**config.mk**
```make
export PLATFORM = asap7
export DESIGN_NAME = jtpopeye_dma
export DESIGN_NICKNAME = d
export VERILOG_FILES = /design/src/rtl/jtpopeye_pkg.sv /design/src/rtl/jtpopeye_dma.sv
export SDC_FILE = /design/constraint.sdc
export NUM_CORES = 1
export LEC_CHECK = 0
export ABC_CLOCK_PERIOD_IN_PS = 740
export BUFFER_PORTS_ARGS = -buffer_cell BUFx4_ASAP7_75t_R
export CORE_MARGIN = 1.5
export CORE_UTILIZATION = 60
export CORNER = WC
export CTS_BUF_LIST = BUFx8_ASAP7_75t_R
export CTS_CLUSTER_DIAMETER = 15
export DETAILED_ROUTE_END_ITERATION = 8
export PLACE_DENSITY_LB_ADDON = 0.3
export SYNTH_ARGS = -nofsm -noshare
export SYNTH_HDL_FRONTEND = slang
export SYNTH_SLANG_ARGS = --single-unit
```
**constraint.sdc**
```tcl
# times in ps, capacitances in fF
create_clock -name clk -period 740 [get_ports clk]
set_input_delay 74 -clock clk [delete_from_list [all_inputs] [get_ports clk]]
set_output_delay 74 -clock clk [all_outputs]
set_load 5 [all_outputs]
```
**src/rtl/jtpopeye_pkg.sv**
```systemverilog
// Shared definitions for the Popeye sprite DMA.
//   dma_st_e    : DMA sequencer states
//   DMA_LEN_DEF : default bytes per vertical-blank transfer
//   OBJ_AW      : object RAM / DMA offset address width
package jtpopeye_pkg;

  typedef enum logic [2:0] {
    ST_IDLE,
    ST_REQ,
    ST_XFER,
    ST_FLUSH,
    ST_REL
  } dma_st_e;

  localparam int DMA_LEN_DEF = 640;
  localparam int OBJ_AW      = 10;

endpackage

```
**src/rtl/jtpopeye_dma.sv**
```systemverilog
// Sprite DMA: on each VB rising edge, request the Z80 bus, copy LEN bytes
// from the upper 1 KB of main RAM into object RAM, then release the bus.
// Ports:
//   clk, rst_n (async, active low), cen (CPU clock enable)
//   VB        : vertical blank level
//   busrq_n   : Z80 bus request (out)    busak_n : Z80 bus acknowledge (in)
//   dma_cs    : selects AD_DMA on the main RAM address mux
//   AD_DMA    : main RAM byte offset     DD_DMA  : main RAM data, 1-cen latency
//   obj_addr, obj_din, obj_we : object RAM write port, obj_we is a 1-clk pulse
//   busy      : trigger accepted and bus not yet released
module jtpopeye_dma
  import jtpopeye_pkg::*;
#(
  parameter int LEN = DMA_LEN_DEF,
  parameter int AW  = OBJ_AW
) (
  input  logic          clk,
  input  logic          rst_n,
  input  logic          cen,
  input  logic          VB,
  output logic          busrq_n,
  input  logic          busak_n,
  output logic          dma_cs,
  output logic [AW-1:0] AD_DMA,
  input  logic [7:0]    DD_DMA,
  output logic [AW-1:0] obj_addr,
  output logic [7:0]    obj_din,
  output logic          obj_we,
  output logic          busy
);

  localparam logic [AW-1:0] LAST = AW'(LEN - 1);

  dma_st_e       r_st;
  logic          r_vbl;
  logic          r_busrq_n, r_cs, r_we, r_busy;
  logic [AW-1:0] r_ad;       // doubles as the transfer counter
  logic [AW-1:0] r_rd_addr;
  logic          r_rd_vld;
  logic [AW-1:0] r_oaddr;
  logic [7:0]    r_odin;
  // While the bus is lost, DD_DMA stops tracking the staged read, so the
  // byte it carried on the first paused cen is kept here and written on
  // resume. The read of the held address is re-latched by the RAM on that
  // same resume cen, so no byte is skipped or duplicated.
  logic          r_held;
  logic [7:0]    r_hdat;

  logic          w_trig;
  assign w_trig = VB & ~r_vbl;

  always_ff @(posedge clk or negedge rst_n) begin
    if (!rst_n) begin
      r_st      <= ST_IDLE;
      r_vbl     <= 1'b0;
      r_busrq_n <= 1'b1;
      r_cs      <= 1'b0;
      r_we      <= 1'b0;
      r_busy    <= 1'b0;
      r_ad      <= '0;
      r_rd_addr <= '0;
      r_rd_vld  <= 1'b0;
      r_oaddr   <= '0;
      r_odin    <= 8'h00;
      r_held    <= 1'b0;
      r_hdat    <= 8'h00;
    end else begin
      r_we <= 1'b0;  // single clk strobe
      if (cen) begin
        r_vbl <= VB;
        case (r_st)
          ST_IDLE: if (w_trig) begin
            r_busrq_n <= 1'b0;
            r_busy    <= 1'b1;
            r_st      <= ST_REQ;
          end
          ST_REQ: if (!busak_n) begin
            r_cs     <= 1'b1;
            r_ad     <= '0;
            r_rd_vld <= 1'b0;
            r_held   <= 1'b0;
            r_st     <= ST_XFER;
          end
          ST_XFER, ST_FLUSH: begin
            if (busak_n) begin
              if (!r_held) begin
                r_held <= 1'b1;
                r_hdat <= DD_DMA;
              end
            end else begin
              r_held <= 1'b0;
              if (r_rd_vld) begin
                r_we    <= 1'b1;
                r_oaddr <= r_rd_addr;
                r_odin  <= r_held ? r_hdat : DD_DMA;
              end
              if (r_st == ST_XFER) begin
                r_rd_vld  <= 1'b1;
                r_rd_addr <= r_ad;
                if (r_ad == LAST) r_st <= ST_FLUSH;
                else              r_ad <= r_ad + 1'b1;
              end else begin
                r_rd_vld <= 1'b0;
                r_st     <= ST_REL;
              end
            end
          end
          ST_REL: begin
            r_cs      <= 1'b0;
            r_busrq_n <= 1'b1;
            r_busy    <= 1'b0;
            r_ad      <= '0;
            r_st      <= ST_IDLE;
          end
          default: r_st <= ST_IDLE;
        endcase
      end
    end
  end

  assign busrq_n  = r_busrq_n;
  assign dma_cs   = r_cs;
  assign AD_DMA   = r_ad;
  assign obj_addr = r_oaddr;
  assign obj_din  = r_odin;
  assign obj_we   = r_we;
  assign busy     = r_busy;

endmodule

```
==> key figures, run 1 <==
Run status
  – Status: completed

Critical path
  – Arrival @ worst endpoint: ~570 ps
  – Critical R2R Capture: obj_din[1]
  – Worst-path fanout max: 29
  – Req. time, crit path: 780 ps
  – Reg-to-Reg Start: r_st[2]
  – Critical path endpoint category: flip-flop
  – R2r setup slk: ~210 ps
  – CP startpoint kind: flip-flop
  – Critical path class: reg -> reg
  – Worst Reg2Reg Path Length in Cells: 6

Detailed routing
  – Detailed Routing Iterations Pass 1: 4
  – Drt total wl: approximately 680 microns
  – Iter 0 DRT Violations: roughly 110
  – Final ANT Viol Nets: 0
  – DRC Markers: 0
  – Vias per std cell: around 6.3
  – Routed vias: between 2,000 and 3,000
  – Post-detailed-route wirelength per cell: around 1.6 microns

Power
  – Lkg Pwr: approximately 460 nW
  – VDD IR max: ~0.0020 V
  – PD cells: about 6700 nW/um^2
  – Overall Power: approximately 0.33 mW

Global route
  – Vias in the first global route: 2,470
  – Total global-route track usage: 0.0679
  – Largest net degree at the start of global routing: 57
  – First-pass GRT wire length: between 1000 and 1500 microns
  – Grt ovf: 0

Place
  – Dpl hpwl: approximately 510 microns
  – Input/output buffers: 44
  – Routability cong.: around 0.5
  – Post-place setup slack: around 210 ps
  – Placed instance area: 48.3 sq um

Yosys
  – Seq/Total Area, Yosys: 0.508
  – Most common cell in the netlist: DFFASRHQNx1
  – Synth Register Bits: 56
  – Mapped Area: around 42 sq um
  – Synth top area share: 0.508
  – Top cells by area, synth: DFFASRHQNx1, NAND2x1, OA21x2
  – Leading area contributor after synthesis: DFFASRHQNx1
  – Async SR Flop Fraction: 1.00
  – Syn Area/Cell: around 0.15 sq um
  – Synth Flop Type: DFFASRHQNx1
  – Syn Inst Count: 280
  – Count of cell types in the netlist: 36
  – Synth cell count leaders: DFFASRHQNx1, INVx1, NAND2x1
  – Synth warnings: 1

Layout
  – Filler cells: roughly 330
  – Final design utilization: 0.732
  – Diode count: 0
  – Synth-to-Final Area Change: 18.2%
  – Reg area: about 21 sq um
  – Multi-input gate area: roughly 17 sq um
  – Final instance area: just under 50 sq um
  – Layout cell share with drive strength beyond 1: 0.292
  – # nets final: between 300 and 400

Flow run
  – Max-cap violations: 0

Timing
  – Worst-margin pin slew: around 230 ps
  – Max Fclk: around 1900 MHz
  – Final Worst Setup Slack: between 200 and 250 ps
  – Final min period: around 530 ps
  – Final Skew: approximately 4.4 ps
  – Final Slew Violations: 0
  – Final hold vios: 0
  – Tcrit/Tclk final: 0.718
  – Setup TNS Final: 0 ps
  – Final Setup Violations: 0
  – Worst slew margin: 0.292
  – RSZ-0062 raised after global routing: false

CTS
  – Clock insertion delay at the later pin of the skew report: between 70 and 80 ps
  – Root buffer cell: BUFx8
  – CTS Buf Count: 5
  – Hold-fix buffers, CTS: 0
  – Maximum buffer depth of the clock tree: 2
  – Setup Buffers After CTS: 0
  – CTS tree: built
  – Clock tree sinks: between 50 and 60
  – CTS H-tree lvls: 2
  – Worst-path clk slew: between 20 and 30 ps
  – PostCTS Resize Cnt: 0

Floorplan
  – Top Ports: between 40 and 50
  – Initial core utilization: 0.620
  – Die H: roughly 11 microns
  – Placeable Area: between 60 and 70 sq um
  – Floorplan row count: 30
  – Die Area: about 130 sq um
  – Die Wd: about 11 microns

Min path
  – Hold Path Class: in -> async
routing by layer:
metal,wire length (microns),up-vias,GRT usage
M4,63,32,0.0176
M5,24,0,0.0198
M3,335,156,0.136
M7,0,-,0
M1,-,1034,-
M2,256,1480,0.158
M6,0,0,0
state kept, by name, summed over array words and instances, names as in the netlist, 3 cells and up:
name / count
obj_din: 8
AD_DMA: 10
obj_addr: 10
r_st: 3
r_hdat: 8
r_rd_addr: 10
where the power goes:
part | internal [mW] | switching (mW) | leakage [nW]
registers | 0.112 | 0.0267 | 139
logic | 0.0703 | 0.0822 | 307
clock network | 0.0189 | 0.0213 | 18.6
how the worst max path moves through the flow:
stage / startpoint / to / slack [ps] / cells past startpoint
after floorplan: AD_DMA[0] / AD_DMA[3] / 297 / 7
after global placement: r_st[2] / obj_din[7] / 221 / 6
after detailed placement: r_st[2] / obj_din[1] / 214 / 6
after CTS: r_st[1] / r_hdat[6] / 212 / 5
after global routing: r_st[1] / r_hdat[6] / 184 / 5
final: r_st[2] / obj_din[1] / 209 / 6
critical path: stages (launching register included):
cell and delay (ps):
DFFASRHQNx1 149, INVx1 56, OR4x2 41, OR2x2 57, INVx2 78, OA211x2 93
AOI21x1 21
layout by cell type (no fill, tap or decap), types with 2 or more instances in the layout:
| cell type | netlist | layout |
|---|---|---|
| OA211x2 | 10 | 10 |
| AND4x2 | 4 | 4 |
| AND2x2 | 6 | 6 |
| AOI21x1 | 12 | 12 |
| DFFASRHQNx1 | 56 | 56 |
| OA21x2 | 23 | 23 |
| OAI22x1 | 2 | 2 |
| INVx1 | 36 | 36 |
| NAND2x2 | 2 | 2 |
| OR4x1 | 3 | 3 |
| INVx2 | 3 | 4 |
| AO21x1 | 20 | 20 |
| NAND2x1 | 31 | 31 |
| NOR2x1 | 17 | 17 |
| OAI21x1 | 8 | 8 |
| OR2x2 | 4 | 4 |
| AND3x1 | 8 | 8 |
| BUFx8 | 1 | 5 |
| TIEHIx1 | 1 | 56 |
| BUFx4 | 0 | 44 |
| AO32x1 | 3 | 3 |
| OR3x1 | 3 | 3 |
logic make-up (layout without fill, tap and decap cells):
logic type / Yosys count / count (layout) / share of synthesized area
compound gates: 82 / 82 / 0.214
other cells: 1 / 56 / 0.00105
buf+inv: 59 / 91 / 0.0943
flops: 56 / 56 / 0.508
xor+xnor: 1 / 1 / 0.00384
simple gates: 81 / 81 / 0.178
cell type report:
class,instances,share of cell area
Sequential cell,56,0.430
Tap cell,60,0.0355
Timing Repair Buffer,44,0.0910
Multi-Input combinational cell,164,0.335
Clock buffer,5,0.0177
Tie cell,56,0.0496
Clock inverter,2,0.00296
Inverter,40,0.0375
per-stage QoR:
| stage | instances | hold slack, ps |
|---|---|---|
| floorplan | 335 | 31.2 |
| global placement | 420 | 84.0 |
| detailed placement | 420 | 85.6 |
| CTS | 427 | 45.1 |
| global route | 427 | 44.2 |
| finish | 427 | 38.0 |
Note: power is estimated with default switching activity, not from simulation.
==> inputs of run 2 (changes only) <==
--- a/config.mk
+++ b/config.mk
@@ -5,10 +5,10 @@
 export SDC_FILE = /design/constraint.sdc
 export NUM_CORES = 1
 export LEC_CHECK = 0
-export ABC_CLOCK_PERIOD_IN_PS = 740
+export ABC_CLOCK_PERIOD_IN_PS = 470
 export BUFFER_PORTS_ARGS = -buffer_cell BUFx4_ASAP7_75t_R
 export CORE_MARGIN = 1.5
-export CORE_UTILIZATION = 60
+export CORE_UTILIZATION = 54
 export CORNER = WC
 export CTS_BUF_LIST = BUFx8_ASAP7_75t_R
 export CTS_CLUSTER_DIAMETER = 15
==> constraint.sdc (replaced) <==
# times in ps, capacitances in fF
create_clock -name clk -period 470 [get_ports clk]
set_input_delay 47 -clock clk [delete_from_list [all_inputs] [get_ports clk]]
set_output_delay 47 -clock clk [all_outputs]
set_load 5 [all_outputs]
==> key figures, run 2 (synthesis results as in run 1) <==
Timing
  – Final hold vios: 0 (unchanged)
  – Max Fclk: 2210 MHz (was 1880 MHz)
  – Final Skew: 4.50 ps (was 4.40 ps)
  – Final Setup Violations: 0 (unchanged)
  – Final hold slack: 7.81 ps (was 38.0 ps)
  – Setup TNS Final: 0 ps (unchanged)
  – Final Worst Setup Slack: 16.7 ps (was 209 ps)
  – Worst slew margin: 0.307 (was 0.292)
  – Final Slew Violations: 0 (unchanged)
  – Final min period: 453 ps (was 531 ps)
  – RSZ-0062 raised after global routing: false (unchanged)
  – Tcrit/Tclk final: 0.964 (was 0.718)
  – Worst-margin pin slew: 222 ps (was 227 ps)

CTS
  – CTS tree: built (unchanged)
  – Setup Buffers After CTS: 0 (unchanged)
  – Root buffer cell: BUFx8 (unchanged)
  – CTS Buf Count: 5 (unchanged)
  – Worst-path clk slew: 30 ps (was 28 ps)
  – CTS H-tree lvls: 2 (unchanged)
  – Clock insertion delay at the later pin of the skew report: 71 ps (was 70 ps)
  – Maximum buffer depth of the clock tree: 2 (unchanged)
  – Hold-fix buffers, CTS: 0 (unchanged)
  – Clock tree sinks: 56 (unchanged)
  – PostCTS Resize Cnt: 0 (unchanged)

Detailed routing
  – Detailed Routing Iterations Pass 1: 4 (unchanged)
  – Vias per std cell: 6.26 (was 6.33)
  – Drt total wl: 716 microns (was 679 microns)
  – Final ANT Viol Nets: 0 (unchanged)
  – Post-detailed-route wirelength per cell: 1.58 microns (was 1.59 microns)
  – Iter 0 DRT Violations: 95 (was 105)
  – Routed vias: 2,831 (was 2,702)
  – DRC Markers: 0 (unchanged)

Place
  – Routability cong.: 0.537 (was 0.509)
  – Dpl hpwl: 537 microns (was 512 microns)
  – Post-place setup slack: 16.6 ps (was 214 ps)
  – Input/output buffers: 44 (unchanged)
  – Dpl cells: 444 (was 420)

Floorplan
  – Die Wd: 11.8 microns (was 11.3 microns)
  – Top Ports: 45 (unchanged)
  – Die Area: 139 sq um (was 129 sq um)
  – Initial core utilization: 0.552 (was 0.620)
  – Floorplan row count: 32 (was 30)
  – Die H: 11.8 microns (was 11.3 microns)
  – Placeable Area: 75.6 sq um (was 67.4 sq um)

Layout
  – Multi-input gate area: 16.5 sq um (unchanged)
  – Layout cell share with drive strength beyond 1: 0.330 (was 0.292)
  – Synth-to-Final Area Change: 22.7% (was 18.2%)
  – Diode count: 0 (unchanged)
  – Filler cells: 428 (was 333)
  – # nets final: 400 (was 380)
  – Post-route insts no fill: 452 (was 427)
  – Commonest cells after routing, fill and taps aside: DFFASRHQNx1, TIEHIx1, BUFx4 (unchanged)
  – Final design utilization: 0.678 (was 0.732)
  – Reg area: 21.2 sq um (unchanged)

Power
  – Sw Pwr: 0.211 mW (was 0.130 mW)
  – PD cells: 10,500 nW/um^2 (was 6730 nW/um^2)
  – Combinational fraction of design power: 0.488 (was 0.460)
  – Seq pwr share: 0.385 (was 0.418)
  – VDD IR max: 0.00297 V (was 0.00199 V)
  – Clk pwr share: 0.127 (was 0.121)
  – Lkg Pwr: 502 nW (was 464 nW)
  – Int Power: 0.327 mW (was 0.201 mW)
  – Switch share: 0.392 (about the same)

Critical path
  – Worst-path fanout max: 13 (was 29)
  – Critical path endpoint category: flip-flop (unchanged)
  – Req. time, crit path: 513 ps (was 780 ps)
  – Crit-path max cell delay: 123 ps (was 149 ps)
  – WP buf/inv: 2 (unchanged)
  – Crit-path cells: BUFx2 -> OA211x2 -> OA31x2 -> BUFx2 -> OAI21x1 -> AO32x1 (was INVx1 -> OR4x2 -> OR2x2 -> INVx2 -> OA211x2 -> AOI21x1)
  – CP startpoint kind: flip-flop (unchanged)
  – CP max-delay cell: DFFASRHQNx1 (unchanged)
  – Critical path class: reg -> reg (unchanged)
  – Arrival @ worst endpoint: 497 ps (was 571 ps)
  – Top delay family on crit path: compound AO/OA/AOI/OAI gates (was flip-flops)
  – Top cell by count, worst path: BUFx2

Min path
  – Hold Path Class: in -> async (unchanged)

Run status
  – Status: completed (unchanged)

Global route
  – Total global-route track usage: 0.0660 (was 0.0679)
  – Largest net degree at the start of global routing: 57 (unchanged)
  – First-pass GRT wire length: 1210 microns (was 1140 microns)
  – Grt ovf: 0 (unchanged)
  – Vias in the first global route: 2,585 (was 2,470)

Flow run
  – Max-cap violations: 0 (unchanged)
[run 2: power by group through the flow]
stage | sequential [mW] | clock (mW) | combinational (mW)
2_1_floorplan | 0.207 | 0 | 0.204
3_3_place_gp | 0.209 | 0 | 0.262
3_5_place_dp | 0.210 | 0 | 0.265
4_1_cts | 0.208 | 0.0696 | 0.265
5_1_grt | 0.211 | 0.0725 | 0.277
6_report | 0.207 | 0.0686 | 0.263
[run 2: path summary, 6_finish.rpt]
kind | from | endpoint | slack (ps) | cells past startpoint
min in group clk | DD_DMA[1] | r_hdat[1] | 18 | 2
min | rst_n | r_hdat[0] | 8 | 1
min reg2reg | obj_din[0] | obj_din[0] | 83 | 1
max | r_st[2] | AD_DMA[8] | 17 | 6
max in group asynchronous | rst_n | busrq_n | 349 | 1
max reg2reg | r_st[2] | AD_DMA[8] | 17 | 6
[run 2: layer usage]
metal | wire, microns | GRT usage | up-vias
M4 | 73 | 0.0150 | 34
M1 | - | - | 1075
M3 | 355 | 0.130 | 180
M7 | 0 | 0 | -
M2 | 253 | 0.155 | 1542
M5 | 33 | 0.0230 | 0
M6 | 0 | 0 | 0
[run 2: through the flow]
| step | power, mW | area [sq um] |
|---|---|---|
| after detailed placement | 0.475 | 50.1 |
| after floorplan | 0.411 | 44.2 |
| after CTS | 0.543 | 51.2 |
| after global placement | 0.471 | 50.1 |
| after global routing | 0.561 | 51.2 |
| final | 0.539 | 51.2 |
[run 2: area by class of cell]
type / instances / area share
Sequential cell: 56 / 0.414
Timing Repair Buffer: 64 / 0.120
Clock inverter: 3 / 0.00541
Clock buffer: 5 / 0.0171
Multi-Input combinational cell: 164 / 0.323
Inverter: 40 / 0.0362
Tap cell: 64 / 0.0364
Tie cell: 56 / 0.0478
[run 2: worst reg2reg max path: stages, from the launching register on]
cell,delay [ps]
DFFASRHQNx1,123
BUFx2,56
OA211x2,65
OA31x2,71
BUFx2,55
OAI21x1,13
AO32x1,43
==> inputs of run 3 (changes only) <==
--- a/config.mk
+++ b/config.mk
@@ -7,6 +7,7 @@
 export LEC_CHECK = 0
 export ABC_CLOCK_PERIOD_IN_PS = 470
 export BUFFER_PORTS_ARGS = -buffer_cell BUFx4_ASAP7_75t_R
+export CORE_ASPECT_RATIO = 0.9
 export CORE_MARGIN = 1.5
 export CORE_UTILIZATION = 54
 export CORNER = WC
==> key figures, run 3 (synthesis results as in run 1) <==
CTS
  – Clock insertion delay at the later pin of the skew report: 71 ps (about the same)
  – Hold-fix buffers, CTS: 0 (unchanged)
  – CTS Buf Count: 5 (unchanged)
  – Setup Buffers After CTS: 0 (unchanged)
  – Maximum buffer depth of the clock tree: 2 (unchanged)
  – PostCTS Resize Cnt: 0 (unchanged)
  – Worst-path clk slew: 30 ps (about the same)
  – Root buffer cell: BUFx8 (unchanged)
  – CTS tree: built (unchanged)
  – Clock tree sinks: 56 (unchanged)
  – CTS H-tree lvls: 2 (unchanged)

Global route
  – M3 GRT Util: 0.126 (was 0.130)
  – Grt M4 use: 0.0184 (was 0.0150)
  – First-pass GRT wire length: 1160 microns (was 1210 microns)
  – Grt M2 use: 0.150 (was 0.155)
  – Grt peak-use layer: M2 (unchanged)
  – Largest net degree at the start of global routing: 57 (unchanged)
  – Grt ovf: 0 (unchanged)
  – Total global-route track usage: 0.0641 (was 0.0660)
  – Vias in the first global route: 2,497 (was 2,585)

Timing
  – Final Setup Violations: 0 (unchanged)
  – Max Fclk: 2210 MHz (about the same)
  – Worst slew margin: 0.387 (was 0.307)
  – Setup TNS Final: 0 ps (unchanged)
  – Final hold slack: 13.7 ps (was 7.81 ps)
  – Tcrit/Tclk final: 0.963 (was 0.964)
  – Worst-margin pin slew: 196 ps (was 222 ps)
  – Final Skew: 3.98 ps (was 4.50 ps)
  – Final hold vios: 0 (unchanged)
  – Final Worst Setup Slack: 17.3 ps (was 16.7 ps)
  – Final Slew Violations: 0 (unchanged)
  – Final min period: 453 ps (about the same)
  – RSZ-0062 raised after global routing: false (unchanged)

Min path
  – Hold Path Class: in -> async (unchanged)

Run status
  – Status: completed (unchanged)

Layout
  – Filler cells: 416 (was 428)
  – Post-route insts no fill: 443 (was 452)
  – Final instance area: 50.5 sq um (was 51.2 sq um)
  – Synth-to-Final Area Change: 21.1% (was 22.7%)
  – Commonest cells after routing, fill and taps aside: DFFASRHQNx1, TIEHIx1, BUFx4 (unchanged)
  – Layout cell share with drive strength beyond 1: 0.319 (was 0.330)
  – Final design utilization: 0.676 (was 0.678)
  – Diode count: 0 (unchanged)
  – # nets final: 395 (was 400)

Critical path
  – Req. time, crit path: 514 ps (was 513 ps)
  – R2r setup slk: 17 ps (about the same)
  – Arrival @ worst endpoint: 496 ps (was 497 ps)
  – Critical path class: reg -> reg (unchanged)
  – CP max-delay cell: DFFASRHQNx1 (unchanged)
  – Critical path endpoint category: flip-flop (unchanged)
  – Top cell by count, worst path: BUFx2 (unchanged)
  – Worst-path fanout max: 14 (was 13)
  – Crit-path cells: BUFx2 -> NOR2x1 -> AOI221x1 -> OA31x2 -> BUFx2 -> OAI21x1 -> AO21x1 (was BUFx2 -> OA211x2 -> OA31x2 -> BUFx2 -> OAI21x1 -> AO32x1)
  – Crit-path max cell delay: 124 ps (was 123 ps)
  – CP startpoint kind: flip-flop (unchanged)

Place
  – Input/output buffers: 44 (unchanged)
  – Dpl cells: 435 (was 444)
  – Placed instance area: 49.4 sq um (was 50.1 sq um)
  – Routability cong.: 0.509 (was 0.537)
  – Post-place setup slack: 18.8 ps (was 16.6 ps)
  – Dpl hpwl: 526 microns (was 537 microns)

Detailed routing
  – Drt total wl: 712 microns (was 716 microns)
  – Iter 0 DRT Violations: 99 (was 95)
  – Final ANT Viol Nets: 0 (unchanged)
  – M3 wire len: 348 microns (was 355 microns)
  – Vias per std cell: 6.26 (about the same)
  – DRC Markers: 0 (unchanged)
  – Wire length on M4: 64 microns (was 73 microns)
  – Routed vias: 2,774 (was 2,831)
  – Post-detailed-route wirelength per cell: 1.61 microns (was 1.58 microns)
  – Detailed Routing Iterations Pass 1: 4 (unchanged)
  – WL M2: 272 microns (was 253 microns)

Floorplan
  – Die H: 11.3 microns (was 11.8 microns)
  – Floorplan row count: 30 (was 32)
  – Die Wd: 12.3 microns (was 11.8 microns)
  – Die Area: 139 sq um (about the same)
  – Top Ports: 45 (unchanged)
  – Placeable Area: 74.8 sq um (was 75.6 sq um)
  – Initial core utilization: 0.558 (was 0.552)

Power
  – VDD IR max: 0.00360 V (was 0.00297 V)
  – PD cells: 10,600 nW/um^2 (was 10,500 nW/um^2)
  – Lkg Pwr: 488 nW (was 502 nW)
  – Overall Power: 0.534 mW (was 0.539 mW)

Flow run
  – Max-cap violations: 0 (unchanged)
-- run 3: cell count changes in the layout (fill, tap and decap cells not counted), sizes merged --
cell  change
BUF       -5
-- run 3: cell type report --
class,instances,area (sq um),share of cell area
clock buffers,5,0.875,0.0173
tie cells,56,2.45,0.0485
flip-flops and latches,56,21.2,0.420
inverters,40,1.85,0.0366
repair buffers,59,5.61,0.111
clock inverters,3,0.233,0.00461
well taps,60,1.75,0.0346
multi-input cells,164,16.5,0.327
-- run 3: final timing paths --
| path | endpoint | from | depth (start not counted) |
|---|---|---|---|
| worst max-delay path | AD_DMA[1] | r_st[1] | 7 |
| worst min-delay path | r_hdat[0] | rst_n | 1 |
| worst max register to register | AD_DMA[1] | r_st[1] | 7 |
| worst min register to register | obj_din[2] | obj_din[2] | 1 |
| max in group asynchronous | busrq_n | rst_n | 1 |
| min in group clk | r_vbl | VB | 2 |
-- run 3: routing by layer --
layer | vias to the layer above | share of wire
M4 | 35 | 0.090
M3 | 143 | 0.49
M6 | 0 | 0
M1 | 1065 | -
M5 | 0 | 0.037
M7 | - | 0
M2 | 1531 | 0.38
-- run 3: critical path: cells and delay by family (launching register included) --
kind / cells / cell delay (ps)
buf+inv: 2 / 111
compound gates: 4 / 168
simple gates: 1 / 21
flops: 1 / 124
-- run 3: power by group --
group	internal [mW]	switching [mW]	leakage (nW)	total (mW)
clock	0.0308	0.0367	20.0	0.0675
combinational	0.117	0.142	329	0.259
sequential	0.176	0.0318	139	0.208
total	0.324	0.210	488	0.534
